**config.mk**
```make
export PLATFORM = asap7
export DESIGN_NAME = onehot_dispatch_decoder
export DESIGN_NICKNAME = d
export VERILOG_FILES = /design/src/rtl/onehot_dispatch_decoder.sv
export SDC_FILE = /design/constraint.sdc
export NUM_CORES = 1
export LEC_CHECK = 0
export ABC_AREA = 1
export BUFFER_PORTS_ARGS = -buffer_cell BUFx4_ASAP7_75t_R
export CORE_UTILIZATION = 30
export CORNER = BC
export DETAILED_ROUTE_END_ITERATION = 8
export GPL_TIMING_DRIVEN = 0
export PLACE_DENSITY = 0.51
export SLEW_MARGIN = 10
export SYNTH_ARGS = -nofsm -noshare
export SYNTH_HDL_FRONTEND = slang
export SYNTH_SLANG_ARGS = --single-unit
```
**constraint.sdc**
```tcl
# times in ps, capacitances in fF
create_clock -name clk -period 200 [get_ports clk]
set_input_delay 20 -clock clk [delete_from_list [all_inputs] [get_ports clk]]
set_output_delay 20 -clock clk [all_outputs]
set_load 5 [all_outputs]
```
**src/rtl/onehot_dispatch_decoder.sv**
```systemverilog
// ---------------------------------------------------------------------------
// onehot_dispatch_decoder
//
// Takes an encoded target index over a valid/ready handshake and turns it
// into a registered one-hot grant. The grant is held until the selected
// target acknowledges or the grant has been held for TIMEOUT cycles.
//
// Ports:
//   clk           rising-edge clock
//   rst           asynchronous, active-high reset
//   in_valid      encoded index valid
//   in_ready      block can accept an index (IDLE and not in reset)
//   in_idx        encoded target index
//   ack           per-target acknowledge (only the granted bit matters)
//   grant         registered one-hot grant
//   grant_idx     index of current/last grant
//   busy          high while a grant is active
//   done_pulse    one-cycle pulse: grant completed by ack
//   timeout_pulse one-cycle pulse: grant aborted by timeout
//   err_pulse     one-cycle pulse: accepted index >= N_OUT
// ---------------------------------------------------------------------------
module onehot_dispatch_decoder #(
    parameter int N_OUT   = 4,
    parameter int IDX_W   = 2,
    parameter int TIMEOUT = 15
) (
    input  logic             clk,
    input  logic             rst,
    input  logic             in_valid,
    output logic             in_ready,
    input  logic [IDX_W-1:0] in_idx,
    input  logic [N_OUT-1:0] ack,
    output logic [N_OUT-1:0] grant,
    output logic [IDX_W-1:0] grant_idx,
    output logic             busy,
    output logic             done_pulse,
    output logic             timeout_pulse,
    output logic             err_pulse
);

    typedef enum logic [0:0] {
        IDLE   = 1'b0,
        ACTIVE = 1'b1
    } state_t;

    // Last timer value before the grant is abandoned.
    localparam logic [7:0]     TIMER_LAST = 8'(TIMEOUT - 1);
    // N_OUT widened by one bit so the range check also works when N_OUT == 2**IDX_W.
    localparam logic [IDX_W:0] N_OUT_LIM  = (IDX_W + 1)'(N_OUT);

    state_t           state_r;
    logic [7:0]       timer_r;
    logic             idx_ok_s;
    logic             ack_hit_s;
    logic [N_OUT-1:0] dec_s;

    // in_ready depends on state only, forced low while reset is held.
    assign in_ready  = (state_r == IDLE) && !rst;

    assign idx_ok_s  = ({1'b0, in_idx} < N_OUT_LIM);

    // grant is one-hot at grant_idx while ACTIVE, so masking ack with grant
    // selects ack[grant_idx] without an out-of-range variable index.
    assign ack_hit_s = |(ack & grant);

    // Binary-to-one-hot decode of the incoming index.
    always_comb begin
        dec_s = {N_OUT{1'b0}};
        for (int i = 0; i < N_OUT; i++) begin
            if (in_idx == IDX_W'(i)) begin
                dec_s[i] = 1'b1;
            end else begin
                dec_s[i] = 1'b0;
            end
        end
    end

    // Handshake / grant state machine with registered outputs.
    always_ff @(posedge clk or posedge rst) begin
        if (rst) begin
            state_r       <= IDLE;
            timer_r       <= 8'd0;
            grant         <= {N_OUT{1'b0}};
            grant_idx     <= {IDX_W{1'b0}};
            busy          <= 1'b0;
            done_pulse    <= 1'b0;
            timeout_pulse <= 1'b0;
            err_pulse     <= 1'b0;
        end else begin
            done_pulse    <= 1'b0;
            timeout_pulse <= 1'b0;
            err_pulse     <= 1'b0;
            case (state_r)
                IDLE: begin
                    if (in_valid) begin
                        if (idx_ok_s) begin
                            state_r   <= ACTIVE;
                            grant     <= dec_s;
                            grant_idx <= in_idx;
                            busy      <= 1'b1;
                            timer_r   <= 8'd0;
                        end else begin
                            // Out-of-range index is consumed but leaves grant state untouched.
                            err_pulse <= 1'b1;
                        end
                    end
                end
                ACTIVE: begin
                    // Ack wins over a coincident timeout.
                    if (ack_hit_s) begin
                        state_r    <= IDLE;
                        grant      <= {N_OUT{1'b0}};
                        busy       <= 1'b0;
                        done_pulse <= 1'b1;
                    end else if (timer_r == TIMER_LAST) begin
                        state_r       <= IDLE;
                        grant         <= {N_OUT{1'b0}};
                        busy          <= 1'b0;
                        timeout_pulse <= 1'b1;
                    end else begin
                        timer_r <= timer_r + 8'd1;
                    end
                end
                default: begin
                    state_r <= IDLE;
                    grant   <= {N_OUT{1'b0}};
                    busy    <= 1'b0;
                    timer_r <= 8'd0;
                end
            endcase
        end
    end

endmodule

```
==> results of run 1 <==
-- layer usage --
metal | up-vias | track usage (%)
M6 | 0 | 0
M5 | 0 | 1.30
M7 | - | 0
M3 | 28 | 7.95
M2 | 560 | 8.82
M1 | 427 | -
M4 | 11 | 1.24
-- cells by family (layout without fill, tap and decap cells) --
kind of cell | Yosys count | count (layout) | synth area share, %
AND/OR/NAND/NOR | 45 | 45 | 28.8
other | 2 | 19 | 0.518
buffers and inverters | 29 | 51 | 9.84
XOR/XNOR | 6 | 6 | 5.70
flip-flops | 18 | 18 | 40.4
AO/OA/AOI/OAI | 21 | 21 | 14.7
-- state kept, by name, summed over array words and instances (netlist names) --
| name | count |
|---|---|
| state_r | 1 |
| grant_idx | 2 |
| grant | 4 |
| busy | 1 |
| timeout_pulse | 1 |
| done_pulse | 1 |
| timer_r | 8 |
-- synth_stat cells --
| master | count | share of area [%] |
|---|---|---|
| BUFx2 | 1 | 0.43 |
| OAI21x1 | 16 | 11 |
| AND2x2 | 4 | 2.1 |
| NAND2x2 | 4 | 3.5 |
| XNOR2x2 | 1 | 0.95 |
| TIEHIx1 | 1 | 0.26 |
| BUFx6f | 3 | 2.6 |
| INVx3 | 1 | 0.43 |
| AOI22x1 | 1 | 0.86 |
| NOR3x2 | 1 | 1.7 |
| AO21x1 | 2 | 1.0 |
| NAND2x1 | 13 | 6.7 |
| AND3x1 | 3 | 1.6 |
| XOR2x2 | 5 | 4.7 |
| TIELOx1 | 1 | 0.26 |
| DFFASRHQNx1 | 18 | 40 |
| NOR2x1 | 9 | 4.7 |
| AND4x1 | 1 | 0.60 |
| OR4x1 | 3 | 1.8 |
| NOR2x2 | 5 | 4.3 |
| OAI22x1 | 2 | 1.7 |
| NAND3x1 | 2 | 1.9 |
| INVx1 | 22 | 5.7 |
| INVx2 | 2 | 0.69 |
-- power groups by stage --
stage / registers (mW) / clock network, mW / logic [mW]
finish: 0.262 / 0.0856 / 0.499
global route: 0.267 / 0.0918 / 0.522
CTS: 0.263 / 0.0886 / 0.504
detailed placement: 0.268 / 0 / 0.504
global placement: 0.265 / 0 / 0.499
floorplan: 0.261 / 0 / 0.412
-- layout make-up --
| class | instances | area (um^2) | area share [%] |
|---|---|---|---|
| clock buffer | 4 | 0.394 | 1.84 |
| sequential | 18 | 6.82 | 31.8 |
| tie | 19 | 0.831 | 3.88 |
| inverter | 25 | 1.15 | 5.37 |
| multi-input combinational | 72 | 8.31 | 38.8 |
| tap | 54 | 1.57 | 7.35 |
| buffer | 4 | 0.510 | 2.38 |
| timing repair buffer | 18 | 1.84 | 8.57 |
-- worst register-to-register path, delay by kind of cell, from the launching register on --
kind	cells	stage delay (ps)
compound gates	1	7
flops	1	61
simple gates	5	92
-- worst min path at each step --
| stage | startpoint | endpoint | slack, ps | cells past startpoint |
|---|---|---|---|---|
| after floorplan | in_idx[1] | grant[0] | 25 | 2 |
| after global placement | busy | busy | 38 | 1 |
| after detailed placement | busy | busy | 38 | 1 |
| after CTS | in_idx[1] | grant[1] | 7 | 3 |
| after global routing | in_idx[1] | grant[1] | 7 | 3 |
| final | in_idx[1] | grant[1] | 8 | 3 |
==> results_dict.tcl, run 1 <==
set metrics [dict create \
    status "completed" \
    vdd_ir_drop_max_mv 5.89 \
    skew_ps 2.24 \
    clockRootBuffer "BUFx2" \
    rsz0062_at_grt "no" \
    critPathBufInv 3 \
    first_pass_iters 2 \
    cts_tree "built" \
    die_area_um2 90.3 \
    endpoint_kind "output pin" \
    critPathMaxStageDelay_ps 45 \
    period_minus_slack_ps 174 \
    worstReg2RegEnd "timer_r[2]" \
    ys_warn_count 1 \
    viasPerCell 4.79 \
    finalCritPeriodShare_pct 87.2 \
    nets 170 \
    cts_resized 0 \
    syn_area_um2 16.9 \
    drc_errors 0 \
    ys_seq_area_share_pct 40.4 \
    p_sw_share_pct 47.2 \
    crit_path_start_kind "flip-flop" \
    final_cell_mix "22 x INVx1, 18 x DFFASRHQNx1, 18 x TIEHIx1, 18 x BUFx4, 16 x OAI21x1" \
    core_area_um2 54.3 \
    hold_ws_ps 7.80 \
    cts.sinks 18 \
    slew_violations 0 \
    gr-total-overflow 0 \
    routed_wl_um 268 \
    worst_slack_ps 25.7 \
    p_seq_share_pct 31.0 \
    cts_post_setup_buffers_inserted 0 \
    postLayoutCoreUtil_pct 39.5 \
    tightest_slew_ps 110 \
    clockBufferDepth 2 \
    ys_seq_elements 18 \
    cts_buffers 3 \
    nFillCells 281 \
    post-place-ws_ps 30.3 \
    p_comb_share_pct 58.9 \
    clk_latency_ps 33 \
    setup_viol 0 \
    switching_power_uw 400 \
    arrival_ps 154 \
    endpoint "in_ready" \
    wl_m2_um 113 \
    finish.instance_area_um2 21.4 \
    cp.required_ps 180 \
    post_dp_cell_area_um2 21.0 \
    wl_per_cell_um 1.25 \
    p_clk_share_pct 10.1 \
    syn_area_per_cell_um2 0.140 \
    grt_pass1_wl_um 453 \
    crit_type "flip-flop to output pin" \
    synth_cell_types 24 \
    routabilityCongestion 0.510 \
    grt_max_degree 19 \
    p_leak_nw 10.1 \
    antenna_left 0 \
    vias 1026 \
    start_util_pct 31.1 \
    rows 27 \
    path_cells "BUFx6f > INVx1 > NOR2x1 > BUFx4" \
    crit_slowest_cell "DFFASRHQNx1" \
    grt_util_all_layers_pct 3.98 \
    ctsHoldBuffers 0 \
    wl_m4_um 16 \
    relSlewSlack_pct 65.6 \
    max-cap-violations 0 \
    final_common_cell "INVx1" \
    top_level_ports 20 \
    place_hpwl_um 223 \
    startpoint "state_r" \
    worst_hold_path_type "input pin to flip-flop" \
    tns_ps 0 \
    path_clk_slew_ps 23 \
    h-tree-depth 1 \
    place_inst 210 \
    num_antenna_cells 0 \
    p_int_uw 447 \
    power.total_uw 847 \
    top_layer_used "M5" \
    fp.dieW_um 9.50 \
    grt_pass1_vias 1052 \
    r2r_slack_ps 27 \
    portBuffers 18 \
    cp_max_fo 9 \
    worstReg2RegStart "timer_r[4]" \
    powerDensity_mw_per_mm2 39500 \
    rr_worst_depth 6 \
    stdcell_count 214 \
    fmax_ghz 5.74 \
    layout-drive-gt1-share_pct 30.6 \
    crit_family "buffers and inverters" \
    critical_path_depth 4 \
    syn2layout_area_growth_pct 26.9 \
    die_h_um 9.50 \
    wl_m3_um 130 \
    postSynthCellCount 121 \
    drt_iter0_drc 17 \
    hold_violations 0 \
]
Note: power is estimated with default switching activity, not from simulation.
==> run 2: changes to the inputs <==
--- a/config.mk
+++ b/config.mk
@@ -11,7 +11,7 @@
 export CORNER = BC
 export DETAILED_ROUTE_END_ITERATION = 8
 export GPL_TIMING_DRIVEN = 0
-export PLACE_DENSITY = 0.51
+export PLACE_DENSITY = 0.58
 export SLEW_MARGIN = 10
 export SYNTH_ARGS = -nofsm -noshare
 export SYNTH_HDL_FRONTEND = slang
==> results_dict.tcl, run 2 (synthesized netlist as in run 1, its figures left out) <==
set metrics [dict create \
    nets 170 \
    top_layer_used "M5" \
    num_antenna_cells 0 \
    cp_max_fo 9 \
    fmax_ghz 5.75 \
    slew_violations 0 \
    cts_buffers 3 \
    p_leak_nw 10.1 \
    drt_iter0_drc 14 \
    wl_m3_um 134 \
    start_util_pct 31.1 \
    fp.dieW_um 9.50 \
    tightest_slew_ps 112 \
    skew_ps 3.04 \
    routed_wl_um 268 \
    relSlewSlack_pct 64.9 \
    wl_m4_um 23 \
    hold_depth 3 \
    arrival_ps 154 \
    cts_resized 0 \
    h-tree-depth 1 \
    first_pass_iters 2 \
    crit_type "flip-flop to output pin" \
    vias 1033 \
    die_h_um 9.50 \
    routabilityCongestion 0.499 \
    period_minus_slack_ps 174 \
    reg.largest.list "timer_r (8), grant (4), grant_idx (2)" \
    cts_tree "built" \
    place_hpwl_um 222 \
    regMostFlops "timer_r" \
    powerDensity_mw_per_mm2 39500 \
    largest_register_ffs 8 \
    clk_latency_ps 34 \
    grt_max_degree 19 \
    cts.sinks 18 \
    final_common_cell "INVx1" \
    cp.required_ps 180 \
    power.total_uw 846 \
    final_cell_mix "22 x INVx1, 18 x DFFASRHQNx1, 18 x TIEHIx1, 18 x BUFx4, 16 x OAI21x1" \
    core_area_um2 54.3 \
    path_clk_slew_ps 24 \
    cts_post_setup_buffers_inserted 0 \
    portBuffers 18 \
    drc_errors 0 \
    status "completed" \
    ctsHoldBuffers 0 \
    endpoint_kind "output pin" \
    layout-drive-gt1-share_pct 30.6 \
    wl_m2_um 100 \
    hold_violations 0 \
    antenna_left 0 \
    setup_viol 0 \
    nFillCells 267 \
    worst_hold_path_type "input pin to flip-flop" \
    clockBufferDepth 2 \
    die_area_um2 90.3 \
    max-cap-violations 0 \
    clockRootBuffer "BUFx2" \
    rows 27 \
    top_level_ports 20 \
    viasPerCell 4.83 \
    syn2layout_area_growth_pct 26.9 \
    wl_per_cell_um 1.25 \
    finalCritPeriodShare_pct 86.9 \
    grt_pass1_wl_um 475 \
    rr_worst_depth 6 \
    tns_ps 0 \
    crit_path_start_kind "flip-flop" \
    vdd_ir_drop_max_mv 5.43 \
    grt_pass1_vias 1083 \
    rsz0062_at_grt "no" \
    hold_ws_ps 7.74 \
    grt_util_all_layers_pct 4.10 \
    gr-total-overflow 0 \
]
==> run 2: power by group <==
part	internal (mW)	switching, mW	leakage [nW]
Sequential	0.195	0.0668	1.93
Combinational	0.209	0.289	7.91
Clock	0.0428	0.0434	0.283
Total	0.447	0.399	10.1
==> run 2: final cells by class <==
class                           instances  area [um^2]  area share (%)
Buffer                                  4        0.510            2.38
Sequential cell                        18         6.82            31.8
Multi-Input combinational cell         72         8.31            38.8
Tie cell                               19        0.831            3.88
Timing Repair Buffer                   18         1.84            8.57
Tap cell                               54         1.57            7.35
Clock buffer                            4        0.394            1.84
Inverter                               25         1.15            5.37
==> run 2: worst max-delay path, stage by stage, from the launching register on <==
cell         delay (ps)
DFFASRHQNx1          45
BUFx6f               19
INVx1                22
NOR2x1               11
BUFx4                23
==> run 2: path summary, 6_finish.rpt <==
kind	start	to	slack, ps
hold reg to reg	busy	busy	39
min in group asynchronous	rst	timeout_pulse	17
hold / removal	in_idx[1]	grant[0]	8
max in group asynchronous	rst	state_r	165
setup / recovery	state_r	in_ready	26
setup reg to reg	timer_r[4]	grant[1]	26
==> run 2: stage by stage <==
step                worst slack [ps]  std cells  util, %  instance area [um^2]
floorplan                       37.9        138        -                  17.6
global placement                31.9        210     38.7                  21.0
detailed placement              30.5        210     38.7                  21.0
CTS                             25.2        214     39.5                  21.4
global route                    20.6        214     39.5                  21.4
finish                          26.2        214     39.5                  21.4
==> run 2: per-layer routing <==
metal	vias to the layer above	global-route usage (%)
M1	427	-
M2	553	8.66
M3	41	8.51
M4	12	1.29
M5	0	1.39
M6	0	0
M7	-	0
==> run 3: changes to the inputs <==
--- a/config.mk
+++ b/config.mk
@@ -12,6 +12,7 @@
 export DETAILED_ROUTE_END_ITERATION = 8
 export GPL_TIMING_DRIVEN = 0
 export PLACE_DENSITY = 0.58
+export RECOVER_POWER = 100
 export SLEW_MARGIN = 10
 export SYNTH_ARGS = -nofsm -noshare
 export SYNTH_HDL_FRONTEND = slang
==> results_dict.tcl, run 3 (synthesized netlist as in run 1, its figures left out) <==
set metrics [dict create \
    endpoint "in_ready" \
    die_h_um 9.50 \
    final_common_cell "INVx1" \
    skew_ps 2.77 \
    gr-total-overflow 0 \
    post_dp_cell_area_um2 21.0 \
    p_int_uw 432 \
    post-place-ws_ps 30.5 \
    vias 1028 \
    reg.largest.list "timer_r (8), grant (4), grant_idx (2)" \
    clk_latency_ps 34 \
    die_area_um2 90.3 \
    period_minus_slack_ps 183 \
    routed_wl_um 269 \
    max-cap-violations 0 \
    p_seq_share_pct 31.4 \
    cp_max_fo 9 \
    arrival_ps 163 \
    startpoint "state_r" \
    r2r_slack_ps 18 \
    rows 27 \
    regMostFlops "timer_r" \
    cts.sinks 18 \
    clockRootBuffer "BUFx2" \
    powerDensity_mw_per_mm2 38900 \
    cts_buffers 3 \
    power.total_uw 824 \
    wl_m3_um 135 \
    fmax_ghz 5.47 \
    status "completed" \
    clockBufferDepth 2 \
    first_pass_iters 2 \
    setup_viol 0 \
    p_sw_share_pct 47.6 \
    grt_max_degree 19 \
    grt_pass1_wl_um 475 \
    crit_type "flip-flop to output pin" \
    worstReg2RegStart "timer_r[3]" \
    drc_errors 0 \
    worst_slack_ps 17.0 \
    largest_register_ffs 8 \
    rr_worst_depth 6 \
    h-tree-depth 1 \
    cp.required_ps 180 \
    finalCritPeriodShare_pct 91.5 \
    cts_tree "built" \
    syn2layout_area_growth_pct 25.3 \
    grt_util_all_layers_pct 4.10 \
    final_cell_mix "23 x INVx1, 18 x DFFASRHQNx1, 18 x TIEHIx1, 18 x BUFx4, 16 x OAI21x1" \
    p_clk_share_pct 10.5 \
    crit_slowest_cell "DFFASRHQNx1" \
    worstReg2RegEnd "grant[2]" \
    grt_pass1_vias 1083 \
    slew_violations 0 \
    wl_m2_um 103 \
    tightest_slew_ps 112 \
    wl_m4_um 20 \
    fp.dieW_um 9.50 \
    rsz0062_at_grt "no" \
    hold_ws_ps 7.34 \
    cts_post_setup_buffers_inserted 0 \
    layout-drive-gt1-share_pct 28.7 \
    path_clk_slew_ps 24 \
    stdcell_count 214 \
    routabilityCongestion 0.499 \
    p_leak_nw 9.82 \
    vdd_ir_drop_max_mv 5.14 \
    num_antenna_cells 0 \
    core_area_um2 54.3 \
    viasPerCell 4.80 \
    p_comb_share_pct 58.1 \
    critPathMaxStageDelay_ps 41 \
    portBuffers 18 \
    wl_per_cell_um 1.26 \
    finish.instance_area_um2 21.2 \
    top_level_ports 20 \
    cts_resized 0 \
    endpoint_kind "output pin" \
    start_util_pct 31.1 \
    switching_power_uw 392 \
    hold_violations 0 \
    tns_ps 0 \
    place_hpwl_um 222 \
    ctsHoldBuffers 0 \
    postLayoutCoreUtil_pct 38.9 \
    worst_hold_path_type "input pin to flip-flop" \
    place_inst 210 \
    antenna_left 0 \
    drt_iter0_drc 13 \
    path_cells "BUFx2 > INVx1 > NOR2x1 > BUFx4" \
    relSlewSlack_pct 64.9 \
    nets 170 \
    crit_path_start_kind "flip-flop" \
]
run 3: layer usage:
| metal | vias up | global-route usage, % | share of wire (%) |
|---|---|---|---|
| M1 | 427 | - | - |
| M2 | 550 | 8.66 | 38 |
| M3 | 39 | 8.51 | 50 |
| M4 | 12 | 1.29 | 7.4 |
| M5 | 0 | 1.39 | 3.3 |
| M6 | 0 | 0 | 0 |
| M7 | - | 0 | 0 |
run 3: how the worst min path moves through the flow:
| stage | cells after the start | from | to |
|---|---|---|---|
| finish | 3 | in_idx[1] | grant[0] |
| global route | 3 | in_idx[1] | grant[0] |
| CTS | 3 | in_idx[1] | grant[0] |
| detailed placement | 1 | busy | busy |
| global placement | 1 | busy | busy |
| floorplan | 2 | in_idx[1] | grant[0] |
run 3: area by class of cell:
type | count | area [um^2]
inverter | 25 | 1.14
timing repair buffer | 18 | 1.84
tap | 54 | 1.57
tie | 19 | 0.831
sequential | 18 | 6.82
buffer | 4 | 0.365
fill | 271 | 33.2
clock buffer | 4 | 0.394
multi-input combinational | 72 | 8.19
run 3: power by group through the flow:
stage	Sequential (mW)	Clock, mW	Combinational, mW
floorplan	0.261	0	0.412
global placement	0.266	0	0.498
detailed placement	0.267	0	0.502
CTS	0.263	0.0886	0.503
global route	0.264	0.0918	0.501
finish	0.259	0.0865	0.479
run 3: critical path: cells and delay by family (launching register included):
family	cells	cell delay, ps
buf+inv	3	77
flops	1	41
simple gates	1	11
